$ cat src/rtl/jtoutrun_obj_pkg.sv
// Shared definitions for the Out Run object draw-command path: field widths,
// the 48-bit command layout and the scheduler state encoding.
package jtoutrun_obj_pkg;

  localparam int XPOS_W   = 9;
  localparam int OFFSET_W = 16;
  localparam int BANK_W   = 3;
  localparam int PRIO_W   = 2;
  localparam int PAL_W    = 7;
  localparam int HFLIP_W  = 1;
  localparam int HZOOM_W  = 10;
  localparam int CMD_W    = XPOS_W + OFFSET_W + BANK_W + PRIO_W + PAL_W + HFLIP_W + HZOOM_W;

  // Packed MSB-first, so the word reads {hzoom, hflipb, pal, prio, bank, offset, xpos}
  typedef struct packed {
    logic [HZOOM_W-1:0]  hzoom;
    logic [HFLIP_W-1:0]  hflipb;
    logic [PAL_W-1:0]    pal;
    logic [PRIO_W-1:0]   prio;
    logic [BANK_W-1:0]   bank;
    logic [OFFSET_W-1:0] offset;
    logic [XPOS_W-1:0]   xpos;
  } cmd_t;

  typedef enum logic [2:0] {
    ST_IDLE   = 3'd0,
    ST_LAUNCH = 3'd1,
    ST_ISSUE  = 3'd2,
    ST_ACK    = 3'd3,
    ST_DRAIN  = 3'd4
  } state_t;

endpackage

$ cat src/rtl/jtoutrun_obj_cmdfifo.sv
// Circular command FIFO with extra-MSB pointers, line flush and occupancy.
// A flush combined with a push leaves the pushed word as the only entry.
module jtoutrun_obj_cmdfifo #(
  parameter int DEPTH = 4,
  parameter int W     = 48
) (
  input  logic                     clk,
  input  logic                     rst,
  input  logic                     flush_i,
  input  logic                     push_i,
  input  logic                     pop_i,
  input  logic [W-1:0]             din_i,
  output logic                     full_o,
  output logic                     full_nxt_o,
  output logic                     empty_o,
  output logic [$clog2(DEPTH):0]   occ_o,
  output logic [W-1:0]             head_o
);

  localparam int AW = $clog2(DEPTH);
  localparam logic [AW:0] PTR_ONE = (AW+1)'(1);

  logic [AW:0]   wr_q, wr_d, rd_q, rd_d;
  logic [AW-1:0] waddr_s;
  logic [W-1:0]  mem_q [DEPTH];

  function automatic logic ptr_full(input logic [AW:0] wr, input logic [AW:0] rd);
    return (wr[AW] != rd[AW]) && (wr[AW-1:0] == rd[AW-1:0]);
  endfunction

  always_comb begin
    wr_d    = wr_q;
    rd_d    = rd_q;
    waddr_s = wr_q[AW-1:0];
    if (flush_i) begin
      rd_d    = '0;
      waddr_s = '0;
      wr_d    = push_i ? PTR_ONE : '0;
    end else begin
      wr_d = push_i ? wr_q + PTR_ONE : wr_q;
      rd_d = pop_i  ? rd_q + PTR_ONE : rd_q;
    end
  end

  always_ff @(posedge clk or posedge rst) begin
    if (rst) begin
      wr_q <= '0;
      rd_q <= '0;
    end else begin
      wr_q <= wr_d;
      rd_q <= rd_d;
    end
  end

  always_ff @(posedge clk or posedge rst) begin
    if (rst) begin
      for (int i = 0; i < DEPTH; i++) mem_q[i] <= '0;
    end else if (push_i) begin
      mem_q[waddr_s] <= din_i;
    end
  end

  assign full_o     = ptr_full(wr_q, rd_q);
  assign full_nxt_o = ptr_full(wr_d, rd_d);
  assign empty_o    = (wr_q == rd_q);
  assign occ_o      = wr_q - rd_q;
  assign head_o     = mem_q[rd_q[AW-1:0]];

endmodule

$ cat src/rtl/jtoutrun_obj_cmdq.sv
// Object draw-command queue and issue scheduler with per-line flush at hstart.
// Define JTOUTRUN_OBJ_STATS_EN to build the st_drop / st_maxocc counters.
module jtoutrun_obj_cmdq
  import jtoutrun_obj_pkg::*;
#(
  parameter int DEPTH = 4
) (
  input  logic                rst,
  input  logic                clk,
  input  logic                hstart,
  input  logic                sc_start,
  output logic                sc_busy,
  input  logic [XPOS_W-1:0]   sc_xpos,
  input  logic [OFFSET_W-1:0] sc_offset,
  input  logic [BANK_W-1:0]   sc_bank,
  input  logic [PRIO_W-1:0]   sc_prio,
  input  logic [PAL_W-1:0]    sc_pal,
  input  logic [HFLIP_W-1:0]  sc_hflipb,
  input  logic [HZOOM_W-1:0]  sc_hzoom,
  output logic                dr_start,
  input  logic                dr_busy,
  output logic [XPOS_W-1:0]   dr_xpos,
  output logic [OFFSET_W-1:0] dr_offset,
  output logic [BANK_W-1:0]   dr_bank,
  output logic [PRIO_W-1:0]   dr_prio,
  output logic [PAL_W-1:0]    dr_pal,
  output logic [HFLIP_W-1:0]  dr_hflipb,
  output logic [HZOOM_W-1:0]  dr_hzoom,
  output logic                line_ovf,
  output logic [7:0]          st_drop,
  output logic [4:0]          st_maxocc
);

  localparam int AW = $clog2(DEPTH);

  state_t           state_q, state_d;
  cmd_t             cmd_q, cmd_d;
  cmd_t             sc_cmd_s;
  logic [CMD_W-1:0] head_s;
  logic [AW:0]      occ_s;
  logic             fifo_full_s, fifo_full_nxt_s, fifo_empty_s;
  logic             push_s, pop_s, avail_s;
  logic             dr_start_q, sc_busy_q, line_ovf_q, line_ovf_d;

  assign sc_cmd_s = '{hzoom: sc_hzoom, hflipb: sc_hflipb, pal: sc_pal, prio: sc_prio,
                      bank: sc_bank, offset: sc_offset, xpos: sc_xpos};

  // A flush empties the queue first, so a same-cycle push always lands; a pop frees room when full
  assign pop_s   = (state_q == ST_LAUNCH) && !hstart && !fifo_empty_s;
  assign push_s  = sc_start && (hstart || !fifo_full_s || pop_s);
  assign avail_s = !fifo_empty_s || push_s;

  jtoutrun_obj_cmdfifo #(
    .DEPTH (DEPTH),
    .W     (CMD_W)
  ) u_fifo (
    .clk        (clk),
    .rst        (rst),
    .flush_i    (hstart),
    .push_i     (push_s),
    .pop_i      (pop_s),
    .din_i      (sc_cmd_s),
    .full_o     (fifo_full_s),
    .full_nxt_o (fifo_full_nxt_s),
    .empty_o    (fifo_empty_s),
    .occ_o      (occ_s),
    .head_o     (head_s)
  );

  always_comb begin
    state_d = state_q;
    case (state_q)
      ST_IDLE:   state_d = avail_s ? ST_LAUNCH : ST_IDLE;
      ST_LAUNCH: state_d = ST_ISSUE;
      ST_ISSUE:  state_d = ST_ACK;
      ST_ACK:    state_d = ST_DRAIN;
      ST_DRAIN:  state_d = dr_busy ? ST_DRAIN : (avail_s ? ST_LAUNCH : ST_IDLE);
      default:   state_d = ST_IDLE;
    endcase
    // hstart returns to IDLE; a same-cycle push is seen there at once, hence LAUNCH
    state_d    = hstart ? (push_s ? ST_LAUNCH : ST_IDLE) : state_d;
    line_ovf_d = hstart ? ((occ_s != '0) || (state_q != ST_IDLE)) : line_ovf_q;
    cmd_d      = pop_s ? cmd_t'(head_s) : cmd_q;
  end

  always_ff @(posedge clk or posedge rst) begin
    if (rst) begin
      state_q    <= ST_IDLE;
      cmd_q      <= '0;
      dr_start_q <= 1'b0;
      sc_busy_q  <= 1'b0;
      line_ovf_q <= 1'b0;
    end else begin
      state_q    <= state_d;
      cmd_q      <= cmd_d;
      dr_start_q <= (state_d == ST_ISSUE);
      sc_busy_q  <= fifo_full_nxt_s;
      line_ovf_q <= line_ovf_d;
    end
  end

  assign dr_start  = dr_start_q;
  assign sc_busy   = sc_busy_q;
  assign line_ovf  = line_ovf_q;
  assign dr_xpos   = cmd_q.xpos;
  assign dr_offset = cmd_q.offset;
  assign dr_bank   = cmd_q.bank;
  assign dr_prio   = cmd_q.prio;
  assign dr_pal    = cmd_q.pal;
  assign dr_hflipb = cmd_q.hflipb;
  assign dr_hzoom  = cmd_q.hzoom;

`ifdef JTOUTRUN_OBJ_STATS_EN
  logic       drop_s;
  logic [7:0] drop_q, drop_d;
  logic [4:0] maxocc_q, maxocc_d;
  logic [9:0] drop_sum_s;

  assign drop_s = sc_start && !push_s;

  // Rejected pushes and flushed entries both count as lost work
  always_comb begin
    drop_sum_s = 10'(drop_q) + 10'(drop_s) + (hstart ? 10'(occ_s) : 10'd0);
    drop_d     = (drop_sum_s > 10'd255) ? 8'd255 : drop_sum_s[7:0];
    maxocc_d   = (5'(occ_s) > maxocc_q) ? 5'(occ_s) : maxocc_q;
  end

  always_ff @(posedge clk or posedge rst) begin
    if (rst) begin
      drop_q   <= 8'd0;
      maxocc_q <= 5'd0;
    end else begin
      drop_q   <= drop_d;
      maxocc_q <= maxocc_d;
    end
  end

  assign st_drop   = drop_q;
  assign st_maxocc = maxocc_q;
`else
  assign st_drop   = 8'd0;
  assign st_maxocc = 5'd0;
`endif

endmodule

$ cat config.mk
export PLATFORM = asap7
export DESIGN_NAME = jtoutrun_obj_cmdq
export DESIGN_NICKNAME = d
export VERILOG_FILES = /design/src/rtl/jtoutrun_obj_pkg.sv /design/src/rtl/jtoutrun_obj_cmdfifo.sv /design/src/rtl/jtoutrun_obj_cmdq.sv
export SDC_FILE = /design/constraint.sdc
export NUM_CORES = 1
export LEC_CHECK = 0
export BUFFER_PORTS_ARGS = -buffer_cell BUFx4_ASAP7_75t_R
export CAP_MARGIN = 25
export CORE_UTILIZATION = 38
export CORNER = BC
export DETAILED_ROUTE_END_ITERATION = 8
export MAX_ROUTING_LAYER = M5
export PLACE_DENSITY = 0.64
export RECOVER_POWER = 25
export SYNTH_ARGS = -nofsm -noshare
export SYNTH_HDL_FRONTEND = slang
export SYNTH_SLANG_ARGS = --single-unit
$ cat constraint.sdc
# times in ps, capacitances in fF
create_clock -name clk -period 600 [get_ports clk]
set_input_delay 150 -clock clk [delete_from_list [all_inputs] [get_ports clk]]
set_output_delay 150 -clock clk [all_outputs]
set_load 3 [all_outputs]
* After elaboration in Yosys (flattened, before gate mapping)
Index checks and enable logic that the tools add are counted. Widths: inputs -> output; s select.
Word-level totals: word-level logic and storage cells 67, bits in writable memories 0, bits in registers 252, memories kept 0, input bits 53, bits in latches 0, bits in read-only memories 0, output and inout bits 64
Operators by class: divide/modulo/power cells 0, bitwise gates (word level) 2, add/subtract/negate cells 3, multiply operators 0, shift operators 0, equality and inequality tests 10, multiplexer cells 16, $lt $le $gt $ge 3, reductions and logical operators 16
Operators by type and width (number):
- $bwmux 192 | 1
- $mux 48 | 3
- $bmux 48 s2 | 1
- $demux 48 s2 | 1
- $mux 3 | 6
- $pmux 3 s5 | 1
- $eq 3x2->1 const B | 3
- $add 3x1->3 const B | 2
- $ge 3x3->1 const B | 2
- $logic_and 1x1->1 | 6
- $not 2->3 | 2
- $reduce_bool 3->1 | 2
- $eq 2x2->1 | 2
- $logic_or 1x1->1 | 4
- $eq 3x1->1 const B | 1
- $eq 3x3->1 | 1
- $eq 3x3->1 const B | 1
- $logic_not 1->1 | 3
- $logic_not 3->1 | 1
- $lt 3x1->1 const B | 1
- $sub 3x3->3 | 1
- $mux 1 | 2
- $mux 2 | 1
- $ne 1x1->1 | 2

* Logic depth before layout (Yosys ltp)
Gate-level depths: netlist (run 1).
word-level depth 12, gate-level depth with buffers 9, mapped depth without buffers 8

* Modules after synthesis
Synthesis (run 1) repeated with hierarchy kept, for this count alone.
Second synthesis, totals: cells, all modules 1242, area, all modules 184.889 um^2
By module, submodules not included:
- jtoutrun_obj_cmdfifo | times used 1, area an instance 148.687 um^2, cells each 991, sequential area each 75.058 um^2
- jtoutrun_obj_cmdq | times used 1, area an instance 36.202 um^2, cells each 251, sequential area each 20.470 um^2

* Worst setup path after synthesis (run 1)
No wires, ideal clock.
path kind input-to-reg, start point in hstart, end point reg sc_busy_q (netlist: sc_busy), setup time 14.6 ps, cell stages on the path 7, slack 293.4 ps, arrival 291.9 ps, path through OR4x1 > OR2x2 > BUFx3 > XNOR2x1 > OR4x1 > AOI221x1 > AO21x2
Between the ends: word-level cells in the longest chain between the ends 9, elaborated cells on any way between the ends 14, those cells by class 2 x eq/ne; 5 x mux; 7 x reduce/logical
Ends and longest elaborated chain:
- from (decl) | RTL line jtoutrun_obj_cmdq.sv:10 | input logic hstart,
- $logic_not 1->1 | RTL line jtoutrun_obj_cmdq.sv:49 | assign pop_s = (state_q == ST_LAUNCH) && !hstart && !fifo_empty_s;
- $logic_and 1x1->1 (2 in series) | RTL line jtoutrun_obj_cmdq.sv:49
- $logic_or 1x1->1 | RTL line jtoutrun_obj_cmdq.sv:50 | assign push_s = sc_start && (hstart || !fifo_full_s || pop_s);
- $logic_and 1x1->1 | RTL line jtoutrun_obj_cmdq.sv:50
- $mux 3 / $mux 1 (equally long branches) | RTL line jtoutrun_obj_cmdfifo.sv:40, jtoutrun_obj_cmdfifo.sv:38
- $mux 3 | RTL line jtoutrun_obj_cmdfifo.sv:35 | if (flush_i) begin
- $eq 2x2->1 / $ne 1x1->1 (equally long branches) | RTL line jtoutrun_obj_cmdfifo.sv:28 | return (wr[AW] != rd[AW]) && (wr[AW-1:0] == rd[AW-1:0]);
- $logic_and 1x1->1 (*) | RTL line jtoutrun_obj_cmdfifo.sv:28
- net fifo_full_nxt_s | RTL line jtoutrun_obj_cmdq.sv:41 | logic fifo_full_s, fifo_full_nxt_s, fifo_empty_s;
- to (signal assigned) | RTL line jtoutrun_obj_cmdq.sv:97 | sc_busy_q <= fifo_full_nxt_s;
- to (decl) | RTL line jtoutrun_obj_cmdq.sv:43 | logic dr_start_q, sc_busy_q, line_ovf_q, line_ovf_d;
The timed path passes the listed nets; every way through them passes the cells marked *. A chain may end at the register's enable or synchronous reset.

==> flow_metrics.py, run 1 <==
metrics = {
    "route": {
        "mean_routed_wirelength_per_cell_um": 2.048,
        "routed_wirelength_mm": 3.523,
        "detailed_route_vias_per_instance": 6.755,
        "topRoutingLayerUsed": "M5",
        "dr.first_iter.drc_count": 211,
        "drt_first_pass_iters": 4,
        "final_antenna_net_count": 0,
        "m3_length_mm": 1.722,
        "route.vias.total": 11620,
        "dr_wl_m4_um": 240,
        "m2Wirelength_mm": 1.458,
        "drcViolationCount": 0,
    },
    "sta": {
        "rsz_0062_raised_after_global_routing": "false",
        "setup-tns-final_ps": 0,
        "worst_hold_slack_ps": 39.14,
        "max-slew-margin-rel_pct": -22.62,
        "finalClockSkew_ps": 8.163,
        "setup-violations-final": 0,
        "timing.final.max_slew_violations": 68,
        "slew_at_the_pin_closest_to_its_max_slew_limit_ps": 392.4,
        "period_share_pct": 67.79,
        "post-route-min-period_ps": 406.7,
        "timing.final.hold_violations": 0,
        "max_freq_mhz": 2459,
    },
    "floorplan": {
        "num_io_pins": 117,
        "die_footprint_um2": 578.1,
        "die-height_um": 24.04,
        "floorplan_die_width_um": 24.04,
        "start_util_pct": 38.42,
        "rows": 81,
        "floorplan_core_area_um2": 480.7,
    },
    "clock_tree": {
        "post_cts_setup_inserts": 0,
        "clock-root-buffer": "BUFx8_ASAP7_75t_R",
        "clock_tree.htree_level_count": 1,
        "tritoncts.num_buffers": 15,
        "insertion_delay_ps": 66,
        "clk_pin_slew_worst_paths_ps": 16,
        "ctsHoldBuffers": 0,
        "tritoncts_clock_tree": "done",
        "postCtsResizedCells": 0,
        "cts.sinks": 252,
        "cts_max_path_buffers": 3,
    },
    "grt": {
        "grt.overflow.total": 0,
        "gr-usage-all-layers_pct": 9.569,
        "grt_pass1_vias": 10600,
        "wire_length_of_the_first_global_routing_pass_mm": 5.641,
        "pin_count_of_the_biggest_net_entering_global_routing": 149,
    },
    "min_path": {
        "hold_path_class": "reg2reg",
        "worstHoldStart": "dr_hflipb",
    },
    "final_layout": {
        "layout.cell_area.non_filler_um2": 210.1,
        "n_antenna_cell": 0,
        "syn_to_final_growth_pct": 13.76,
        "layout-drive-gt1-share_pct": 32.28,
        "nNetsFinal": 1604,
        "mostFrequentLayoutCells": "252 x DFFASRHQNx1_ASAP7_75t_R, 252 x TIEHIx1_ASAP7_75t_R, 246 x NAND2x1_ASAP7_75t_R",
        "n_fill_cell": 2410,
    },
    "placed_design": {
        "placement.cell_area_um2": 204.4,
        "port_buffers": 103,
        "place_congestion": 0.5665,
        "dp_hpwl_mm": 2.237,
    },
    "critical_path": {
        "crit-reg2reg-launch": "state_q[1]",
        "cpPeakStageDelay_ps": 120,
        "worstSetupStartpointType": "primary input",
        "setup.worst_path.end_class": "async pin",
        "path_type_of_the_worst_setup_path": "in2async",
        "timing.critical_path.from": "rst",
        "critical_path.cell_chain": "BUFx4 -> INVx1 -> BUFx2",
        "endpoint_arrival_time_on_the_critical_path_ps": 494,
        "worst-path-max-fanout": 86,
        "critical_path_required_ps": 687,
        "crit_slowest_cell": "INVx1_ASAP7_75t_R",
    },
    "power": {
        "power_density_nw_per_um2": 12490,
        "fin_total_pwr_mw": 2.623,
        "vdd_drop_max_uv": 3403,
        "p_leak_nw": 107.8,
    },
    "logic_synthesis": {
        "postSynthRegisterBits": 252,
        "synth.yosys.warnings": 1,
        "synth_sequential_area_ratio_pct": 51.73,
        "synth_cell_types": 32,
        "post_synthesis_cell_count": 1251,
        "post_synth.cell_area_avg_um2": 0.1476,
        "synthesis.area_um2": 184.7,
    },
    "outcome": {
        "result_of_the_run": "finished with violations",
        "violations": "capacitance limit, slew limit",
    },
    "run": {
        "maxcap_viol_count": 1,
    },
}
[where the power goes]
group          internal, mW  switching (mW)  total [mW]
Clock                 0.243           0.221       0.464
Sequential            0.994           0.194        1.19
Combinational         0.560           0.412       0.972
Total                  1.80           0.826        2.62
[state kept, by name, summed over array words and instances (netlist names)]
name          count
line_ovf          1
dr_hflipb         1
u_fifo.rd_q       3
dr_hzoom         10
sc_busy           1
dr_pal            7
u_fifo.wr_q       3
dr_xpos           9
u_fifo.mem_q    192
dr_start          1
dr_offset        16
dr_bank           3
dr_prio           2
state_q           3
[routing by layer]
metal / up-vias / GRT usage [%]
M7: - / -
M6: 0 / -
M5: 0 / 1.649
M4: 93 / 1.237
M3: 504 / 14.56
M2: 6665 / 18.52
M1: 4357 / -
[Yosys cell counts, drive strengths merged]
master       n  area, µm²
NAND2      247      21.61
OAI21        3     0.3499
OR2          1    0.08748
AOI211       2     0.3499
AND3         6     0.5249
AND5         1     0.1166
TIELO        1    0.04374
AO21        55      4.841
OR3          6     0.5249
AOI21       51      5.949
AOI221       1     0.2041
OR4          4     0.4082
NOR2         7     0.6124
BUF        101      9.258
XNOR2        4     0.6707
AND2        52      4.607
INV        159      6.984
TIEHI        1    0.04374
AND4         1     0.1021
DFFASRHQN  252      95.53
XOR2         3     0.4811
NAND3        1     0.1604
OA21       196      20.00
OA211       96      11.20
[layout make-up]
class,count,area [µm²],area share (%)
tap,162,4.724,2.249
timing repair buffer,121,12.82,6.101
sequential,252,95.53,45.47
clock buffer,21,5.220,2.485
tie,265,11.59,5.518
multi-input combinational,737,72.90,34.70
clock inverter,3,0.3062,0.1458
inverter,159,6.984,3.325
[worst max-delay path: cells and delay by family]
family,cells,cell delay [ps]
buf+inv,3,233
[final timing paths]
check	end	slack [ps]	depth (start not counted)
worst min-delay path	dr_hflipb	39	1
max in group clk	u_fifo.mem_q[67]	234	7
worst max-delay path	u_fifo.mem_q[142]	193	3
worst min register to register	dr_hflipb	39	1
worst max register to register	u_fifo.mem_q[67]	264	7
min in group asynchronous	u_fifo.mem_q[163]	169	2
[cells by family after synthesis]
| group | after synthesis | share of synthesized area, % |
|---|---|---|
| DFF | 252 | 51.73 |
| AOI/OAI and AO/OA | 404 | 23.23 |
| other | 2 | 0.04737 |
| buffers and inverters | 260 | 8.796 |
| and+or+nand+nor | 326 | 15.57 |
| xor gates and xnor gates | 7 | 0.6238 |
[stage by stage]
step | utilization [%] | setup slack [ps] | instances
after floorplan | - | 214.5 | 1514
after global placement | 42.46 | 183.7 | 1693
after detailed placement | 42.53 | 185.1 | 1695
after CTS | 43.68 | 248.4 | 1719
after global routing | 43.70 | 183.5 | 1720
final | 43.70 | 193.3 | 1720
No activity file was read; power rests on OpenSTA's default activity.
==> run 2, diff against run 1 <==
==> constraint.sdc (replaced) <==
# times in ps, capacitances in fF
create_clock -name clk -period 345 [get_ports clk]
set_input_delay 86.25 -clock clk [delete_from_list [all_inputs] [get_ports clk]]
set_output_delay 86.25 -clock clk [all_outputs]
set_load 3 [all_outputs]
==> flow_metrics.py, run 2 (synthesis results as in run 1) <==
metrics = {
    "critical_path": {
        "critical_path_required_ps": 395,
        "cpPeakStageDelay_ps": 64,
        "path_type_of_the_worst_setup_path": "reg2reg",
        "worst-path-max-fanout": 46,
        "crit_slowest_cell": "DFFASRHQNx1_ASAP7_75t_R",
        "endpoint_arrival_time_on_the_critical_path_ps": 347,
        "setup.worst_path.end_class": "flip-flop",
        "critical_path.cell_chain": "XNOR2x1 -> AND2x4 -> AO21x2 -> OR4x2 -> BUFx6f -> NAND2x1 -> OA21x2",
        "worstSetupStartpointType": "flip-flop",
    },
    "power": {
        "power_density_nw_per_um2": 21630,
        "fin_total_pwr_mw": 4.577,
        "vdd_drop_max_uv": 9825,
        "p_leak_nw": 109.3,
    },
    "sta": {
        "setup-tns-final_ps": 0,
        "post-route-min-period_ps": 297.1,
        "setup-violations-final": 0,
        "max_freq_mhz": 3366,
        "max-slew-margin-rel_pct": 28.25,
        "finalClockSkew_ps": 7.066,
        "timing.final.hold_violations": 0,
        "timing.final.max_slew_violations": 0,
        "period_share_pct": 86.12,
        "rsz_0062_raised_after_global_routing": "false",
        "slew_at_the_pin_closest_to_its_max_slew_limit_ps": 229.6,
    },
    "route": {
        "detailed_route_vias_per_instance": 6.816,
        "mean_routed_wirelength_per_cell_um": 2.061,
        "final_antenna_net_count": 0,
        "route.vias.total": 11820,
        "drcViolationCount": 0,
        "dr.first_iter.drc_count": 195,
        "drt_first_pass_iters": 4,
        "routed_wirelength_mm": 3.573,
    },
    "min_path": {
        "hold_path_class": "in2reg",
    },
    "placed_design": {
        "placement.cell_area_um2": 205.9,
        "place_congestion": 0.5761,
        "dp_hpwl_mm": 2.333,
        "port_buffers": 103,
        "placed_cells": 1709,
    },
    "outcome": {
        "result_of_the_run": "completed",
    },
    "final_layout": {
        "n_antenna_cell": 0,
        "instances_no_fill": 1734,
        "most_flop_heavy_register": "u_fifo.mem_q",
        "syn_to_final_growth_pct": 14.58,
        "layout-drive-gt1-share_pct": 32.95,
        "nNetsFinal": 1617,
        "largest_register_ff_count": 192,
        "mostFrequentLayoutCells": "252 x DFFASRHQNx1_ASAP7_75t_R, 252 x TIEHIx1_ASAP7_75t_R, 246 x NAND2x1_ASAP7_75t_R",
        "utilization_pct": 44.02,
        "layout.cell_area.non_filler_um2": 211.6,
    },
    "clock_tree": {
        "clock-root-buffer": "BUFx8_ASAP7_75t_R",
        "ctsHoldBuffers": 0,
        "cts.sinks": 252,
        "clk_pin_slew_worst_paths_ps": 23,
        "cts_max_path_buffers": 3,
        "postCtsResizedCells": 0,
        "post_cts_setup_inserts": 0,
        "clock_tree.htree_level_count": 1,
        "insertion_delay_ps": 66,
        "tritoncts.num_buffers": 15,
        "tritoncts_clock_tree": "done",
    },
    "grt": {
        "grt.busiest_layer": "M2",
        "grt.m3_usage_pct": 14.62,
        "grt_pass1_vias": 10790,
        "pin_count_of_the_biggest_net_entering_global_routing": 69,
        "gr-usage-all-layers_pct": 9.689,
        "use_m4_pct": 1.284,
        "globalRoutem2Util_pct": 18.95,
        "grt.overflow.total": 0,
        "wire_length_of_the_first_global_routing_pass_mm": 5.705,
    },
    "floorplan": {
        "die-height_um": 24.04,
        "rows": 81,
        "floorplan_core_area_um2": 480.7,
        "num_io_pins": 117,
        "floorplan_die_width_um": 24.04,
        "die_footprint_um2": 578.1,
        "start_util_pct": 38.42,
    },
    "run": {
        "maxcap_viol_count": 0,
    },
}
==> run 2: cell types whose count changed in the layout (fill, tap and decap cells not counted), sizes merged <==
cell     delta
BUF        +12
INV         +1
CKINVDC     +1
==> run 2: path summary, 6_finish.rpt <==
| kind | startpoint | to | slack [ps] | cells past startpoint |
|---|---|---|---|---|
| worst min register to register | line_ovf | line_ovf | 39 | 1 |
| worst max-delay path | u_fifo.wr_q[1] | u_fifo.mem_q[30] | 48 | 7 |
| min in group asynchronous | rst | u_fifo.mem_q[110] | 75 | 2 |
| worst max register to register | u_fifo.wr_q[1] | u_fifo.mem_q[30] | 48 | 7 |
| worst min-delay path | sc_offset[5] | u_fifo.mem_q[62] | 38 | 2 |
| max in group asynchronous | rst | dr_hzoom[5] | 126 | 3 |
==> run 2: stage by stage <==
step / hold slack [ps] / setup slack, ps
after CTS: 33.28 / 73.05
after global routing: 36.68 / 54.77
after global placement: 38.98 / 53.30
final: 38.38 / 47.89
after floorplan: 37.47 / 23.25
after detailed placement: 39.17 / 51.03
==> run 2: final cells by class <==
cell class,instances,area (µm²)
tie,265,11.59
multi-input combinational,737,72.90
timing repair buffer,134,13.94
clock inverter,5,0.6998
sequential,252,95.53
fill,2376,269.1
tap,162,4.724
clock buffer,20,5.205
inverter,159,6.998
==> run 2: worst max-delay path: cells and delay by family (launching register included) <==
family	cells	cell delay (ps)
simple gates	3	85
buf+inv	1	23
compound gates	2	40
xor+xnor	1	26
flops	1	64
==> run 2: where the power goes <==
group          total, mW  switching (mW)  internal [mW]
Combinational       1.69           0.716          0.977
Clock              0.827           0.397          0.430
Sequential          2.06           0.332           1.72
Total               4.58            1.45           3.13
==> run 2: metal layers <==
layer | part of all wire [%] | wire [µm]
M7 | 0 | 0
M6 | 0 | 0
M5 | 2.6 | 92
M4 | 6.6 | 237
M3 | 48 | 1728
M2 | 42 | 1515
